**config.mk**
```make
export PLATFORM = ihp-sg13g2
export DESIGN_NAME = tipi_sreg_bank_flat
export DESIGN_NICKNAME = d
export VERILOG_FILES = /design/src/rtl/tipi_sreg_bank_pkg.sv /design/src/rtl/tipi_sreg_bank_if.sv /design/src/rtl/tipi_sync_edge.sv /design/src/rtl/tipi_sreg_bank.sv /design/src/flat_wrapper.sv
export SDC_FILE = /design/constraint.sdc
export NUM_CORES = 1
export LEC_CHECK = 0
export ABC_AREA = 1
export BUFFER_PORTS_ARGS = -buffer_cell sg13g2_buf_2
export CAP_MARGIN = 20
export CORE_UTILIZATION = 30
export CTS_BUF_LIST = sg13g2_buf_16
export DETAILED_ROUTE_END_ITERATION = 12
export HOLD_SLACK_MARGIN = 0.03
export PLACE_DENSITY = 0.56
export SYNTH_ARGS = -nofsm -noshare
export SYNTH_HDL_FRONTEND = slang
export SYNTH_SLANG_ARGS = --single-unit
```
**constraint.sdc**
```tcl
create_clock -name clk -period 1.55 [get_ports clk]
set_input_delay 0.465 -clock clk [delete_from_list [all_inputs] [get_ports clk]]
set_output_delay 0.465 -clock clk [all_outputs]
set_load 0.1 [all_outputs]
```
**src/rtl/tipi_sreg_bank_pkg.sv**
```systemverilog
// -----------------------------------------------------------------------------
// tipi_pkg
// Shared definitions for the TI-99/4A <-> Raspberry Pi serial register bank:
//   RT_WRITE / RT_READ : values of the RPi direction line r_rt
//   link_state_e       : RPi link state (IDLE, SHIFT)
//   clog2()            : constant ceiling-log2 used for parameter checks/widths
// No ports (package).
// -----------------------------------------------------------------------------
package tipi_pkg;

  localparam logic RT_WRITE = 1'b0;  // RPi shifts data in
  localparam logic RT_READ  = 1'b1;  // RPi shifts data out

  typedef enum logic {
    IDLE  = 1'b0,
    SHIFT = 1'b1
  } link_state_e;

  function automatic int clog2(input int value);
    int res;
    int v;
    res = 0;
    v   = value - 1;
    while (v > 0) begin
      res++;
      v = v >> 1;
    end
    return res;
  endfunction

endpackage

```
**src/rtl/tipi_sreg_bank_if.sv**
```systemverilog
// -----------------------------------------------------------------------------
// tipi_sreg_bank_if
// Bundles the TI bus side and the RPi serial link of the register bank.
//   TI  : ti_wr, ti_wsel, ti_wdata (write), ti_rsel, ti_rdir, ti_rdata (read),
//         ti_rack (consume RPi->TI data)
//   RPi : r_clk, r_le, r_rt, r_ch, r_dout (to bank), r_din (from bank)
//   Status : tx_new, rx_new, rx_err (one bit per channel)
// master = bus owner / stimulus side, slave = register bank.
// -----------------------------------------------------------------------------
interface tipi_sreg_bank_if #(
  parameter int WIDTH    = 8,
  parameter int CHANNELS = 2,
  parameter int CH_W     = 1
);

  logic                ti_wr;
  logic [CH_W-1:0]     ti_wsel;
  logic [WIDTH-1:0]    ti_wdata;
  logic [CH_W-1:0]     ti_rsel;
  logic                ti_rdir;
  logic [WIDTH-1:0]    ti_rdata;
  logic                ti_rack;

  logic                r_clk;
  logic                r_le;
  logic                r_rt;
  logic [CH_W-1:0]     r_ch;
  logic                r_dout;
  logic                r_din;

  logic [CHANNELS-1:0] tx_new;
  logic [CHANNELS-1:0] rx_new;
  logic [CHANNELS-1:0] rx_err;

  modport master (
    output ti_wr, ti_wsel, ti_wdata, ti_rsel, ti_rdir, ti_rack,
    output r_clk, r_le, r_rt, r_ch, r_dout,
    input  ti_rdata, r_din, tx_new, rx_new, rx_err
  );

  modport slave (
    input  ti_wr, ti_wsel, ti_wdata, ti_rsel, ti_rdir, ti_rack,
    input  r_clk, r_le, r_rt, r_ch, r_dout,
    output ti_rdata, r_din, tx_new, rx_new, rx_err
  );

endinterface

```
**src/rtl/tipi_sync_edge.sv**
```systemverilog
// -----------------------------------------------------------------------------
// tipi_sync_edge
// Multi-flop synchroniser with rising-edge detect.
//   clk     : system clock
//   reset   : synchronous active-high reset (chain cleared -> no edge after reset)
//   async_i : asynchronous input
//   sync_o  : synchronised level
//   rise_o  : one-cycle pulse on a synchronised 0->1 transition
// -----------------------------------------------------------------------------
module tipi_sync_edge #(
  parameter int SYNC_STAGES = 2
) (
  input  logic clk,
  input  logic reset,
  input  logic async_i,
  output logic sync_o,
  output logic rise_o
);

  logic [SYNC_STAGES-1:0] chain_q;
  logic [SYNC_STAGES-1:0] chain_d;
  logic                   prev_q;

  assign chain_d = {chain_q[SYNC_STAGES-2:0], async_i};

  always_ff @(posedge clk) begin
    if (reset) begin
      chain_q <= '0;
      prev_q  <= 1'b0;
    end else begin
      chain_q <= chain_d;
      prev_q  <= chain_q[SYNC_STAGES-1];
    end
  end

  assign sync_o = chain_q[SYNC_STAGES-1];
  assign rise_o = sync_o & ~prev_q;

endmodule

```
**src/rtl/tipi_sreg_bank.sv**
```systemverilog
// -----------------------------------------------------------------------------
// tipi_sreg_bank
// CHANNELS pairs of WIDTH-bit registers between the TI-99/4A bus and the RPi
// serial link. Each pair: tx_reg (TI->RPi) and rx_reg (RPi->TI).
//   clk, reset : system clock, synchronous active-high reset
//   bus        : tipi_sreg_bank_if.slave (TI bus, RPi link, status flags)
// All async strobes (ti_wr, r_clk, r_le) are synchronised; r_rt/r_ch/r_dout
// are quasi-static (RPi changes them on the falling r_clk edge) and sampled
// directly when the synchronised events fire.
//
// Link states:
//   state | meaning
//   IDLE  | no transfer in progress; next r_clk event starts one
//   SHIFT | shifting; r_rt/r_ch captured at the first r_clk event
// -----------------------------------------------------------------------------
module tipi_sreg_bank
  import tipi_pkg::*;
#(
  parameter int WIDTH       = 8,
  parameter int CHANNELS    = 2,
  parameter int CH_W        = 1,
  parameter int SYNC_STAGES = 2
) (
  input  logic             clk,
  input  logic             reset,
  tipi_sreg_bank_if.slave  bus
);

  localparam int CNT_W = clog2(WIDTH + 2);
  localparam logic [CNT_W-1:0] CNT_FULL = CNT_W'(WIDTH);
  localparam logic [CNT_W-1:0] CNT_SAT  = CNT_W'(WIDTH + 1);

  generate
    if (CH_W != ((CHANNELS > 1) ? clog2(CHANNELS) : 1)) begin : g_bad_ch_w
      $error("tipi_sreg_bank: CH_W must equal clog2(CHANNELS), minimum 1");
    end
    if (SYNC_STAGES < 2) begin : g_bad_sync
      $error("tipi_sreg_bank: SYNC_STAGES must be at least 2");
    end
  endgenerate

  logic wr_lvl, wr_ev;
  logic rclk_lvl, rclk_ev;
  logic rle_lvl, rle_ev;

  tipi_sync_edge #(.SYNC_STAGES(SYNC_STAGES)) u_sync_wr (
    .clk(clk), .reset(reset), .async_i(bus.ti_wr), .sync_o(wr_lvl), .rise_o(wr_ev)
  );
  tipi_sync_edge #(.SYNC_STAGES(SYNC_STAGES)) u_sync_rclk (
    .clk(clk), .reset(reset), .async_i(bus.r_clk), .sync_o(rclk_lvl), .rise_o(rclk_ev)
  );
  tipi_sync_edge #(.SYNC_STAGES(SYNC_STAGES)) u_sync_rle (
    .clk(clk), .reset(reset), .async_i(bus.r_le), .sync_o(rle_lvl), .rise_o(rle_ev)
  );

  // Only the edges drive the bank; the levels are kept for observability.
  logic unused_levels;
  assign unused_levels = ^{wr_lvl, rclk_lvl, rle_lvl};

  logic [WIDTH-1:0]    tx_reg_q [CHANNELS];
  logic [WIDTH-1:0]    rx_reg_q [CHANNELS];
  logic [WIDTH-1:0]    shift_in_q;
  logic [WIDTH-1:0]    shift_out_q;
  logic [CNT_W-1:0]    bitcnt_q;
  logic [CNT_W-1:0]    bitcnt_d;
  logic                r_din_q;
  logic [CHANNELS-1:0] tx_new_q;
  logic [CHANNELS-1:0] rx_new_q;
  logic [CHANNELS-1:0] rx_err_q;
  link_state_e         link_q;
  logic                rt_q;
  logic [CH_W-1:0]     ch_q;
  logic                sel_change;

  assign sel_change = (bus.r_rt != rt_q) || (bus.r_ch != ch_q);

  // A select change seen together with an r_clk event starts a fresh
  // transfer, so that bit counts as the first one.
  always_comb begin
    bitcnt_d = bitcnt_q;
    if ((link_q == SHIFT) && sel_change)
      bitcnt_d = CNT_W'(1);
    else if (bitcnt_q != CNT_SAT)
      bitcnt_d = bitcnt_q + CNT_W'(1);
  end

  always_ff @(posedge clk) begin
    if (reset) begin
      for (int i = 0; i < CHANNELS; i++) begin
        tx_reg_q[i] <= '0;
        rx_reg_q[i] <= '0;
      end
      shift_in_q  <= '0;
      shift_out_q <= '0;
      bitcnt_q    <= '0;
      r_din_q     <= 1'b0;
      tx_new_q    <= '0;
      rx_new_q    <= '0;
      rx_err_q    <= '0;
      link_q      <= IDLE;
      rt_q        <= RT_WRITE;
      ch_q        <= '0;
    end else begin
      // Ack first so a same-cycle rx_new set below takes priority.
      if (bus.ti_rack)
        rx_new_q[bus.ti_rsel] <= 1'b0;

      // r_le has priority; a coincident r_clk event is dropped.
      if (rle_ev) begin
        link_q   <= IDLE;
        bitcnt_q <= '0;
        if (bus.r_rt == RT_READ) begin
          shift_out_q           <= tx_reg_q[bus.r_ch];
          r_din_q               <= tx_reg_q[bus.r_ch][WIDTH-1];
          tx_new_q[bus.r_ch]    <= 1'b0;
        end else if (bitcnt_q == CNT_FULL) begin
          rx_reg_q[bus.r_ch]    <= shift_in_q;
          rx_new_q[bus.r_ch]    <= 1'b1;
          rx_err_q[bus.r_ch]    <= 1'b0;
        end else begin
          rx_err_q[bus.r_ch]    <= 1'b1;
        end
      end else if (rclk_ev) begin
        link_q <= SHIFT;
        rt_q   <= bus.r_rt;
        ch_q   <= bus.r_ch;
        if (bus.r_rt == RT_READ) begin
          shift_out_q <= {shift_out_q[WIDTH-2:0], 1'b0};
          r_din_q     <= shift_out_q[WIDTH-2];
        end else begin
          shift_in_q  <= {shift_in_q[WIDTH-2:0], bus.r_dout};
          bitcnt_q    <= bitcnt_d;
        end
      end else if ((link_q == SHIFT) && sel_change) begin
        // Direction/channel changed mid-transfer: abandon it.
        link_q   <= IDLE;
        bitcnt_q <= '0;
      end

      // Placed last so a TI write beats a same-cycle RPi fetch clearing tx_new.
      if (wr_ev) begin
        tx_reg_q[bus.ti_wsel] <= bus.ti_wdata;
        tx_new_q[bus.ti_wsel] <= 1'b1;
      end
    end
  end

  always_comb begin
    bus.ti_rdata = bus.ti_rdir ? tx_reg_q[bus.ti_rsel] : rx_reg_q[bus.ti_rsel];
  end

  assign bus.r_din  = r_din_q;
  assign bus.tx_new = tx_new_q;
  assign bus.rx_new = rx_new_q;
  assign bus.rx_err = rx_err_q;

endmodule

```
**src/flat_wrapper.sv**
```systemverilog
// flat-port wrapper written by rule: the top's interface ports become plain ports
module tipi_sreg_bank_flat import tipi_pkg::*;
#(
  parameter int WIDTH       = 8,
  parameter int CHANNELS    = 2,
  parameter int CH_W        = 1,
  parameter int SYNC_STAGES = 2
)
  (clk, reset, bus_ti_wr, bus_ti_wsel, bus_ti_wdata, bus_ti_rsel, bus_ti_rdir, bus_ti_rack, bus_r_clk, bus_r_le, bus_r_rt, bus_r_ch, bus_r_dout, bus_ti_rdata, bus_r_din, bus_tx_new, bus_rx_new, bus_rx_err);
  tipi_sreg_bank_if #(.WIDTH(WIDTH), .CHANNELS(CHANNELS), .CH_W(CH_W)) bus_i ();
  input  logic clk;
  input  logic reset;
  input wire logic [$bits(bus_i.ti_wr)-1:0] bus_ti_wr;
  input wire logic [$bits(bus_i.ti_wsel)-1:0] bus_ti_wsel;
  input wire logic [$bits(bus_i.ti_wdata)-1:0] bus_ti_wdata;
  input wire logic [$bits(bus_i.ti_rsel)-1:0] bus_ti_rsel;
  input wire logic [$bits(bus_i.ti_rdir)-1:0] bus_ti_rdir;
  input wire logic [$bits(bus_i.ti_rack)-1:0] bus_ti_rack;
  input wire logic [$bits(bus_i.r_clk)-1:0] bus_r_clk;
  input wire logic [$bits(bus_i.r_le)-1:0] bus_r_le;
  input wire logic [$bits(bus_i.r_rt)-1:0] bus_r_rt;
  input wire logic [$bits(bus_i.r_ch)-1:0] bus_r_ch;
  input wire logic [$bits(bus_i.r_dout)-1:0] bus_r_dout;
  output wire logic [$bits(bus_i.ti_rdata)-1:0] bus_ti_rdata;
  output wire logic [$bits(bus_i.r_din)-1:0] bus_r_din;
  output wire logic [$bits(bus_i.tx_new)-1:0] bus_tx_new;
  output wire logic [$bits(bus_i.rx_new)-1:0] bus_rx_new;
  output wire logic [$bits(bus_i.rx_err)-1:0] bus_rx_err;
  assign bus_i.ti_wr = bus_ti_wr;
  assign bus_i.ti_wsel = bus_ti_wsel;
  assign bus_i.ti_wdata = bus_ti_wdata;
  assign bus_i.ti_rsel = bus_ti_rsel;
  assign bus_i.ti_rdir = bus_ti_rdir;
  assign bus_i.ti_rack = bus_ti_rack;
  assign bus_i.r_clk = bus_r_clk;
  assign bus_i.r_le = bus_r_le;
  assign bus_i.r_rt = bus_r_rt;
  assign bus_i.r_ch = bus_r_ch;
  assign bus_i.r_dout = bus_r_dout;
  assign bus_ti_rdata = bus_i.ti_rdata;
  assign bus_r_din = bus_i.r_din;
  assign bus_tx_new = bus_i.tx_new;
  assign bus_rx_new = bus_i.rx_new;
  assign bus_rx_err = bus_i.rx_err;
  tipi_sreg_bank #(.WIDTH(WIDTH), .CHANNELS(CHANNELS), .CH_W(CH_W), .SYNC_STAGES(SYNC_STAGES)) u_core (.clk(clk), .reset(reset), .bus(bus_i));
endmodule
```
==> run_results.csv, run 1 <==
group,metric,value,unit
status,outcome,"finished with violations",
status,violations,"max-fanout violations",
floorplanning,ios,35,
floorplanning,n_tap_cell,0,
global_routing,antenna_found_initial,0,
cts,cts_htree_levels,4,
timing,period_minus_slack,1510,ps
synth,avgSynthCellArea,16.0,um2
cells_and_area,fillers,1235,
cells_and_area,final_cell_mix,"dfrbpq_1, tiehi, o21ai_1, a21oi_1, inv_1",
synth,synth_xor_area_frac,0.00720,
job,drv_cap,0,
timing,fmax,664,MHz
drt,wire_per_inst,22.6,um
floorplanning,die_w,177,um
placed_design,gp_congestion,0.499,
synth,synthCells,378,
synth,synth_seq_cells,70,
worst_setup_path,critPathKind,"primary input to primary output",
cts,cts_root_buffer,"buf_16",
min_path,hold_class,"flip-flop to flip-flop",
timing,fin_hold_ws,261,ps
cts,cts_sinks,70,
synth,synthMuxAreaShare,0,
drt,drc,0,
cts,clock_latency,210,ps
timing,fin_skew,6.40,ps
global_routing,grt_pass1_wl,18800,um
timing,rsz0062_at_grt,"no",
cts,cts_buffers,17,
power,p_leak,779,nW
cells_and_area,final_cells,520,
timing,post-route-period-util,0.971,
drt,drtIter0Drc,87,
timing,setup_violations,0,
floorplanning,rows,37,
synth,ys_seq_area_frac,0.567,
cells_and_area,syn2layout_area_growth,34.6,%
synth,synth-simple-area-share,0.162,
cells_and_area,nets,532,
placed_design,dpl.hpwl,9090,um
drt,totalWireLength,11700,um
timing,finalHoldViolCount,0,
synth,synth_comb_area_leader,"compound AO/OA/AOI/OAI gates",
worst_setup_path,worst_ep_required_time,1080,ps
worst_setup_path,cp-end-kind,"primary output",
placed_design,placed_cell_area,0.00726,mm2
drt,final_antenna_net_count,0,
global_routing,busiest_layer,"Metal2",
timing,drv_fanout,1,
timing,slew_viol_final,0,
cells_and_area,finalInstanceArea,0.00814,mm2
cells_and_area,drive_gt1_frac,0.175,
placed_design,io_buffers,34,
global_routing,grt_pass1_vias,2959,
drt,viasPerCell,5.32,
synth,syn_area,0.00605,mm2
cts,ctsHoldBuffers,0,
floorplanning,dieArea,0.0313,mm2
synth,yosysWarningCount,1,
timing,worstMarginPinSlew,420,ps
worst_setup_path,worstPathMaxFanout,8,
synth,ys_types,27,
global_routing,grt_max_degree,17,
global_routing,gr-usage-metal4,0,
cts,tritoncts,"built",
floorplanning,fp.coreArea,0.0198,mm2
floorplanning,die_h,177,um
drt,vias,2767,
global_routing,metal2_usage,0.130,
global_routing,global_route.usage.metal3,0.0911,
cells_and_area,antenna_cells,0,
placed_design,post-place-cells,493,
worst_setup_path,start_kind,"primary input",
cts,cts_buffer_depth,2,
global_routing,gr-total-overflow,0,
power,power_density,622,mW/mm2
cts,path_clk_slew,20,ps
floorplanning,start_util,0.305,
synth,synth_compound_area_frac,0.187,
power,ir_drop,9.57,mV
worst_setup_path,arrival,1040,ps
drt,first_pass_iters,4,
global_routing,grtUsageTotal,0.0543,
timing,slew-limit-headroom,0.832,
-- final cells by class --
class | count | area (um2) | share of cell area
multi-input combinational | 243 | 2190 | 0.269
tie | 70 | 508 | 0.0624
sequential | 70 | 3430 | 0.421
clock inverter | 10 | 54.4 | 0.00669
timing repair buffer | 59 | 875 | 0.107
clock buffer | 17 | 771 | 0.0947
inverter | 51 | 314 | 0.0386
-- registers in the layout (all words and copies together) (netlist names) --
register and flops:
u_core.rx_reg_q 16, u_core.u_sync_wr.prev_q 1, u_core.shift_in_q 8, u_core.u_sync_rclk.prev_q 1
u_core.u_sync_rle.chain_q 2, u_core.bitcnt_q 4, u_core.shift_out_q 7, u_core.u_sync_rle.prev_q 1
u_core.bus.rx_err 2, u_core.u_sync_rclk.chain_q 2, u_core.bus.tx_new 2, u_core.bus.r_din 1
u_core.tx_reg_q 16, u_core.link_q 1, u_core.ch_q 1, u_core.u_sync_wr.chain_q 2
u_core.bus.rx_new 2, u_core.rt_q 1
-- cell families after synthesis --
kind of cell | after synthesis
flip-flops | 70
XOR/XNOR | 3
other | 1
buffers and inverters | 64
AND/OR/NAND/NOR | 118
AO/OA/AOI/OAI | 122
-- Yosys cell counts, drive strengths merged --
master / number / area (um2)
buf: 13 / 165
nor2: 24 / 189
o21ai: 59 / 535
nand2: 59 / 439
a21oi: 54 / 495
xor2: 1 / 14.5
nor2b: 12 / 116
nand3b: 1 / 12.7
and2: 1 / 9.07
a22oi: 9 / 97.6
nor3: 6 / 76.2
tiehi: 1 / 7.26
inv: 51 / 296
dfrbpq: 70 / 3430
nand3: 15 / 136
xnor2: 2 / 29.0
-- critical path, cell delays in order --
cell and delay (ps):
buf_8 80, inv_8 40, buf_2 90, nand2_2 40, a22oi_1 170, buf_16 140
-- path summary, 6_finish.rpt --
path / from / endpoint / slack (ps) / depth (start not counted)
hold / removal: u_core.u_sync_wr.chain_q[0]$_SDFF_PP0_ / u_core.u_sync_wr.chain_q[1]$_SDFF_PP0_ / 260 / 1
hold reg to reg: u_core.u_sync_wr.chain_q[0]$_SDFF_PP0_ / u_core.u_sync_wr.chain_q[1]$_SDFF_PP0_ / 260 / 1
setup reg to reg: u_core.bitcnt_q[1]$_SDFFE_PP0P_ / u_core.rx_reg_q[1][4]$_SDFFCE_PN0P_ / 410 / 6
setup / recovery: bus_ti_rsel / bus_ti_rdata[5] / 40 / 6
-- per-layer routing --
metal	part of all wire	routed length [um]
Metal3	0.46	5440
Metal2	0.52	6100
Metal4	0.017	204
Metal5	0	0
-- per-stage QoR --
stage | setup TNS [ps] | power (mW) | utilization | worst slack [ps]
finish | 0 | 5.07 | 0.411 | 45.0
global route | 0 | 5.20 | 0.411 | 1.21
CTS | 0 | 5.09 | 0.409 | 0.390
detailed placement | -517 | 2.83 | 0.367 | -95.8
global placement | -432 | 2.83 | 0.367 | -77.0
floorplan | -1670 | 2.73 | - | -216
-- report_power, final --
group / internal [mW] / switching (mW)
Sequential: 2.50 / 0.0183
Combinational: 0.113 / 0.189
Clock: 1.60 / 0.643
-- repair_timing --
item / in CTS / in global routing
gates cloned: 0 / 0
setup buffers: 0 / 0
endpoints found under the setup margin: 8 / 7
resized for setup: 3 / 4
pin swaps: 2 / 2
No activity file was read; power rests on OpenSTA's default activity.
==> inputs of run 2 (changes only) <==
CELL_PAD_IN_SITES_DETAIL_PLACEMENT = 0   (was default)
CELL_PAD_IN_SITES_GLOBAL_PLACEMENT = 1   (was default)
PLACE_DENSITY = 0.65   (was 0.56)
==> run 2 against run 1 <==
  * The run still ends with max-fanout violations unresolved
  * Global-route usage is essentially flat
  * Register-to-register slack improved by 30 ps
  * Sequential cell count unchanged
  * Sequential share of layout area shrank 0.12 points
  * Clock power barely moved
  * Die area unchanged
==> run_results.csv, run 2 (synthesis results as in run 1) <==
group,metric,value,unit
worst_setup_path,cpPeakStageDelay,170,ps
cells_and_area,final_core_util,0.412,
global_routing,grt_max_degree,17,
placed_design,dpl.hpwl,9090,um
timing,fin_hold_ws,257,ps
global_routing,gr-total-overflow,0,
timing,rsz0062_at_grt,"no",
global_routing,antenna_found_initial,0,
cells_and_area,multi_input_area,0.00219,mm2
floorplanning,die_w,177,um
worst_setup_path,crit_chain,"buf_8 > inv_8 > buf_1 > nand2_2 > a22oi_1 > buf_16",
drt,wl_metal4,243,um
drt,wl_metal2,5810,um
timing,slew_viol_final,0,
placed_design,io_buffers,34,
cells_and_area,syn2layout_area_growth,35.0,%
worst_setup_path,critPathKind,"primary input to primary output",
drt,drtIter0Drc,102,
cells_and_area,top_regs,"u_core.rx_reg_q x16, u_core.tx_reg_q x16, u_core.shift_in_q x8",
floorplanning,start_util,0.305,
cts,cts_root_buffer,"buf_16",
power,netSwitchingFraction,0.168,
timing,fmax,667,MHz
cts,postCtsSetupBuffers,0,
cells_and_area,nets,535,
global_routing,grt_pass1_wl,18600,um
global_routing,grt_pass1_vias,3021,
drt,first_pass_iters,4,
cts,cts_buffers,17,
cts,clock_latency,220,ps
cells_and_area,antenna_cells,0,
drt,dr_wl_metal3,5610,um
timing,slew-limit-headroom,0.848,
power,clkPwrFrac,0.443,
drt,totalWireLength,11700,um
floorplanning,dieArea,0.0313,mm2
cells_and_area,final_cell_mix,"dfrbpq_1, tiehi, o21ai_1, a21oi_1, inv_1",
timing,finalHoldViolCount,0,
placed_design,placed_cell_area,0.00730,mm2
cts,path_clk_slew,20,ps
worst_setup_path,cp_slowest_cell,"a22oi_1",
cts,cts_htree_levels,4,
floorplanning,ios,35,
timing,fin_skew,9.11,ps
timing,worstMarginPinSlew,381,ps
job,drv_cap,0,
cts,ctsHoldBuffers,0,
timing,setup_violations,0,
power,p_leak,775,nW
worst_setup_path,cp-end-kind,"primary output",
timing,period_minus_slack,1500,ps
drt,drc,0,
cts,cts_buffer_depth,2,
global_routing,grtUsageTotal,0.0540,
drt,viasPerCell,5.31,
drt,wire_per_inst,22.3,um
drt,vias,2777,
status,outcome,"finished with violations",
power,pwr-share-comb,0.060,
placed_design,post-place-cells,496,
timing,drv_fanout,1,
cells_and_area,final_cells,523,
cells_and_area,regArea,0.00343,mm2
floorplanning,n_tap_cell,0,
power,power.switching,0.852,mW
drt,final_antenna_net_count,0,
floorplanning,rows,37,
timing,post-route-period-util,0.967,
power,p_int,4.22,mW
floorplanning,die_h,177,um
status,violations,"max-fanout violations",
cts,cts_sinks,70,
min_path,hold_class,"flip-flop to flip-flop",
cells_and_area,finalInstanceArea,0.00816,mm2
power,power_density,621,mW/mm2
power,ir_drop,7.86,mV
worst_setup_path,worst_ep_required_time,1080,ps
cells_and_area,drive_gt1_frac,0.174,
placed_design,gp_congestion,0.484,
worst_setup_path,worstPathMaxFanout,8,
cells_and_area,fillers,1252,
power,seq_power_share,0.497,
worst_setup_path,start_kind,"primary input",
cts,tritoncts,"built",
timing,fin_tns_setup,0,ps
floorplanning,fp.coreArea,0.0198,mm2
worst_setup_path,arrival,1030,ps
-- run 2: power by group through the flow --
stage / Clock (mW) / Combinational, mW / Sequential, mW
floorplan: 0 / 0.179 / 2.55
finish: 2.24 / 0.303 / 2.52
global placement: 0 / 0.295 / 2.54
detailed placement: 0 / 0.296 / 2.54
CTS: 2.28 / 0.300 / 2.52
global route: 2.36 / 0.330 / 2.52
-- run 2: path summary, 6_finish.rpt --
path | startpoint | end | slack [ps] | depth (start not counted)
worst max-delay path | bus_ti_rsel | bus_ti_rdata[5] | 50 | 6
worst max register to register | u_core.bitcnt_q[1]$_SDFFE_PP0P_ | u_core.rx_reg_q[1][3]$_SDFFCE_PN0P_ | 440 | 6
worst min-delay path | u_core.u_sync_wr.chain_q[0]$_SDFF_PP0_ | u_core.u_sync_wr.chain_q[1]$_SDFF_PP0_ | 260 | 1
worst min register to register | u_core.u_sync_wr.chain_q[0]$_SDFF_PP0_ | u_core.u_sync_wr.chain_q[1]$_SDFF_PP0_ | 260 | 1
-- run 2: timing repair --
action / 4_1_cts / 5_1_grt
endpoints found under the setup margin: 8 / 8
gates resized for setup: 3 / 3
cloned: 0 / 0
pin swaps: 4 / 3
-- run 2: area by class of cell --
type	instances	area share
multi-input combinational	243	0.268
tie	70	0.0622
timing repair buffer	62	0.110
clock buffer	17	0.0944
clock inverter	10	0.00667
inverter	51	0.0384
sequential	70	0.420
-- run 2: critical path: cells and delay by family --
family,cells,cell delay [ps]
buffers and inverters,4,350
AOI/OAI and AO/OA,1,170
and+or+nand+nor,1,50
-- run 2: layer usage --
metal | up-vias | track usage | share of wire
Metal1 | 1517 | - | -
Metal3 | 27 | 0.0930 | 0.48
Metal2 | 1233 | 0.126 | 0.50
Metal5 | - | 0 | 0
Metal4 | 0 | 0 | 0.021
-- run 2: per-stage QoR --
| step | power, mW | worst slack (ps) |
|---|---|---|
| after global routing | 5.21 | 0.610 |
| after detailed placement | 2.84 | -76.0 |
| final | 5.07 | 50.6 |
| after floorplan | 2.73 | -216 |
| after global placement | 2.83 | -65.7 |
| after CTS | 5.11 | 2.00 |
==> inputs of run 3 (changes only) <==
==> constraint.sdc (replaced) <==
create_clock -name clk -period 1.55 [get_ports clk]
set_input_delay 0.155 -clock clk [delete_from_list [all_inputs] [get_ports clk]]
set_output_delay 0.155 -clock clk [all_outputs]
set_load 0.1 [all_outputs]
==> run 3 against run 2 <==
  * The flow still finishes with violations (max-fanout violations)
  * Critical endpoint is now u_core.shift_out_q[6]$_SDFFE_PP0P_
  * Count of clock-buffer cells in the layout unchanged
  * Final area shrank 3.4%
  * Fmax up 27%
  * Register-to-register slack got worse by 70 ps
  * Power down 0.45%
==> run_results.csv, run 3 (synthesis results as in run 1) <==
group,metric,value,unit
cts,cts_resized,0,
min_path,holdPathStages,2,
power,p_leak,788,nW
global_routing,grt_pass1_wl,17900,um
min_path,min_to,"u_core.u_sync_rclk.chain_q[0]$_SDFF_PP0_",
global_routing,gr-total-overflow,0,
timing,slew_viol_final,0,
worst_setup_path,critPathKind,"flip-flop to flip-flop",
drt,dr_wl_metal3,5250,um
floorplanning,n_tap_cell,0,
drt,first_pass_iters,4,
global_routing,grt_max_degree,17,
min_path,min_from,"bus_r_clk",
timing,period_minus_slack,1180,ps
timing,fin_skew,2.24,ps
worst_setup_path,worstReg2RegEnd,"u_core.shift_out_q[6]$_SDFFE_PP0P_",
worst_setup_path,cpPeakStageDelay,170,ps
floorplanning,ios,35,
timing,post-route-period-util,0.760,
timing,finalHoldViolCount,0,
drt,wire_per_inst,22.1,um
drt,totalWireLength,11400,um
floorplanning,dieArea,0.0313,mm2
worst_setup_path,rr_worst_depth,9,
drt,drtIter0Drc,139,
cts,cts_root_buffer,"buf_16",
drt,final_antenna_net_count,0,
global_routing,grt_pass1_vias,2854,
timing,worstMarginPinSlew,415,ps
cells_and_area,drive_gt1_frac,0.136,
timing,fmax,848,MHz
placed_design,dpl.hpwl,8810,um
cts,ctsHoldBuffers,0,
worst_setup_path,worst_ep_required_time,1630,ps
global_routing,grtUsageTotal,0.0516,
cts,cts_buffer_depth,2,
floorplanning,rows,37,
worst_setup_path,ff2ff_setup_slack,370,ps
timing,fin_tns_setup,0,ps
floorplanning,fp.coreArea,0.0198,mm2
cts,cts_htree_levels,4,
placed_design,io_buffers,34,
worst_setup_path,worstPathMaxFanout,8,
worst_setup_path,crit_chain,"inv_2 > nor2_2 > nand2_1 > inv_1 > nor2_1 > inv_2 > buf_1 > o21ai_1 > a21oi_1",
timing,drv_fanout,1,
floorplanning,start_util,0.305,
cells_and_area,top_regs,"u_core.rx_reg_q x16, u_core.tx_reg_q x16, u_core.shift_in_q x8",
floorplanning,die_h,177,um
worst_setup_path,cp_common_cell,"inv_2",
cells_and_area,syn2layout_area_growth,30.4,%
cells_and_area,nets,528,
cells_and_area,fillers,1238,
placed_design,gp_congestion,0.481,
power,ir_drop,13.1,mV
worst_setup_path,cp-end-kind,"flip-flop",
cts,postCtsSetupBuffers,0,
timing,slew-limit-headroom,0.835,
cells_and_area,final_cell_mix,"dfrbpq_1, tiehi, o21ai_1, nand2_1, inv_1",
drt,viasPerCell,5.20,
drt,drc,0,
job,drv_cap,0,
timing,rsz0062_at_grt,"no",
cells_and_area,final_core_util,0.398,
min_path,hold_class,"primary input to flip-flop",
cts,path_clk_slew,20,ps
global_routing,antenna_found_initial,0,
power,power_density,640,mW/mm2
worst_setup_path,cp_slowest_cell,"dfrbpq_1",
status,outcome,"finished with violations",
worst_setup_path,reg2reg_from,"u_core.u_sync_rle.chain_q[1]$_SDFF_PP0_",
status,violations,"max-fanout violations",
worst_setup_path,arrival,1260,ps
cts,tritoncts,"built",
floorplanning,die_w,177,um
worst_setup_path,worst-path-buf-inv,4,
worst_setup_path,start_kind,"flip-flop",
cts,cts_buffers,17,
cts,clock_latency,210,ps
timing,setup_violations,0,
drt,vias,2681,
drt,wl_metal2,6040,um
worst_setup_path,cpLargestDelayFamily,"simple AND/OR/NAND/NOR gates",
drt,wl_metal4,143,um
cells_and_area,antenna_cells,0,
cts,cts_sinks,70,
## run 3: layout make-up
class                   instances  area (um2)  share of cell area
flip-flops and latches         70        3430               0.435
multi-input cells             243        2150               0.273
clock buffers                  17         771              0.0978
repair buffers                 55         679              0.0860
tie cells                      70         508              0.0644
inverters                      51         296              0.0375
clock inverters                10        54.4             0.00690
## run 3: through the flow
stage | area, um2 | hold slack, ps | power, mW | worst slack [ps] | instances
CTS | 7890 | 77.6 | 5.08 | 367 | 516
finish | 7890 | 95.7 | 5.05 | 371 | 516
floorplan | 6550 | 245 | 2.71 | 125 | 447
global route | 7890 | 75.1 | 5.18 | 204 | 516
global placement | 7060 | 248 | 2.81 | 399 | 489
detailed placement | 7060 | 252 | 2.81 | 375 | 489
## run 3: worst register-to-register path, stage by stage (launching register included)
cell and delay (ps):
dfrbpq_1 170, inv_2 30, nor2_2 140, nand2_1 160
inv_1 70, nor2_1 70, inv_2 80, buf_1 170
o21ai_1 80, a21oi_1 80
## run 3: routing by layer
| metal | vias up | part of all wire | track usage |
|---|---|---|---|
| Metal5 | - | 0 | 0 |
| Metal4 | 0 | 0.013 | 0 |
| Metal3 | 33 | 0.46 | 0.0872 |
| Metal2 | 1143 | 0.53 | 0.123 |
| Metal1 | 1505 | - | - |
## run 3: power by group
part,switching (mW),internal (mW)
logic,0.182,0.0901
registers,0.0174,2.50
clock network,0.654,1.60
## run 3: how the worst max path moves through the flow
stage	slack, ps	end	start	cells past startpoint
2_1_floorplan	130	bus_ti_rdata[1]	bus_ti_rsel	5
3_3_place_gp	400	u_core.bus.r_din$_SDFFE_PP0P_	u_core.u_sync_rle.chain_q[1]$_SDFF_PP0_	9
3_5_place_dp	370	u_core.bus.r_din$_SDFFE_PP0P_	u_core.u_sync_rle.chain_q[1]$_SDFF_PP0_	9
4_1_cts	370	u_core.bus.r_din$_SDFFE_PP0P_	u_core.u_sync_rle.chain_q[1]$_SDFF_PP0_	9
5_1_grt	200	u_core.shift_out_q[6]$_SDFFE_PP0P_	u_core.u_sync_rle.chain_q[1]$_SDFF_PP0_	9
6_report	370	u_core.shift_out_q[6]$_SDFFE_PP0P_	u_core.u_sync_rle.chain_q[1]$_SDFF_PP0_	9
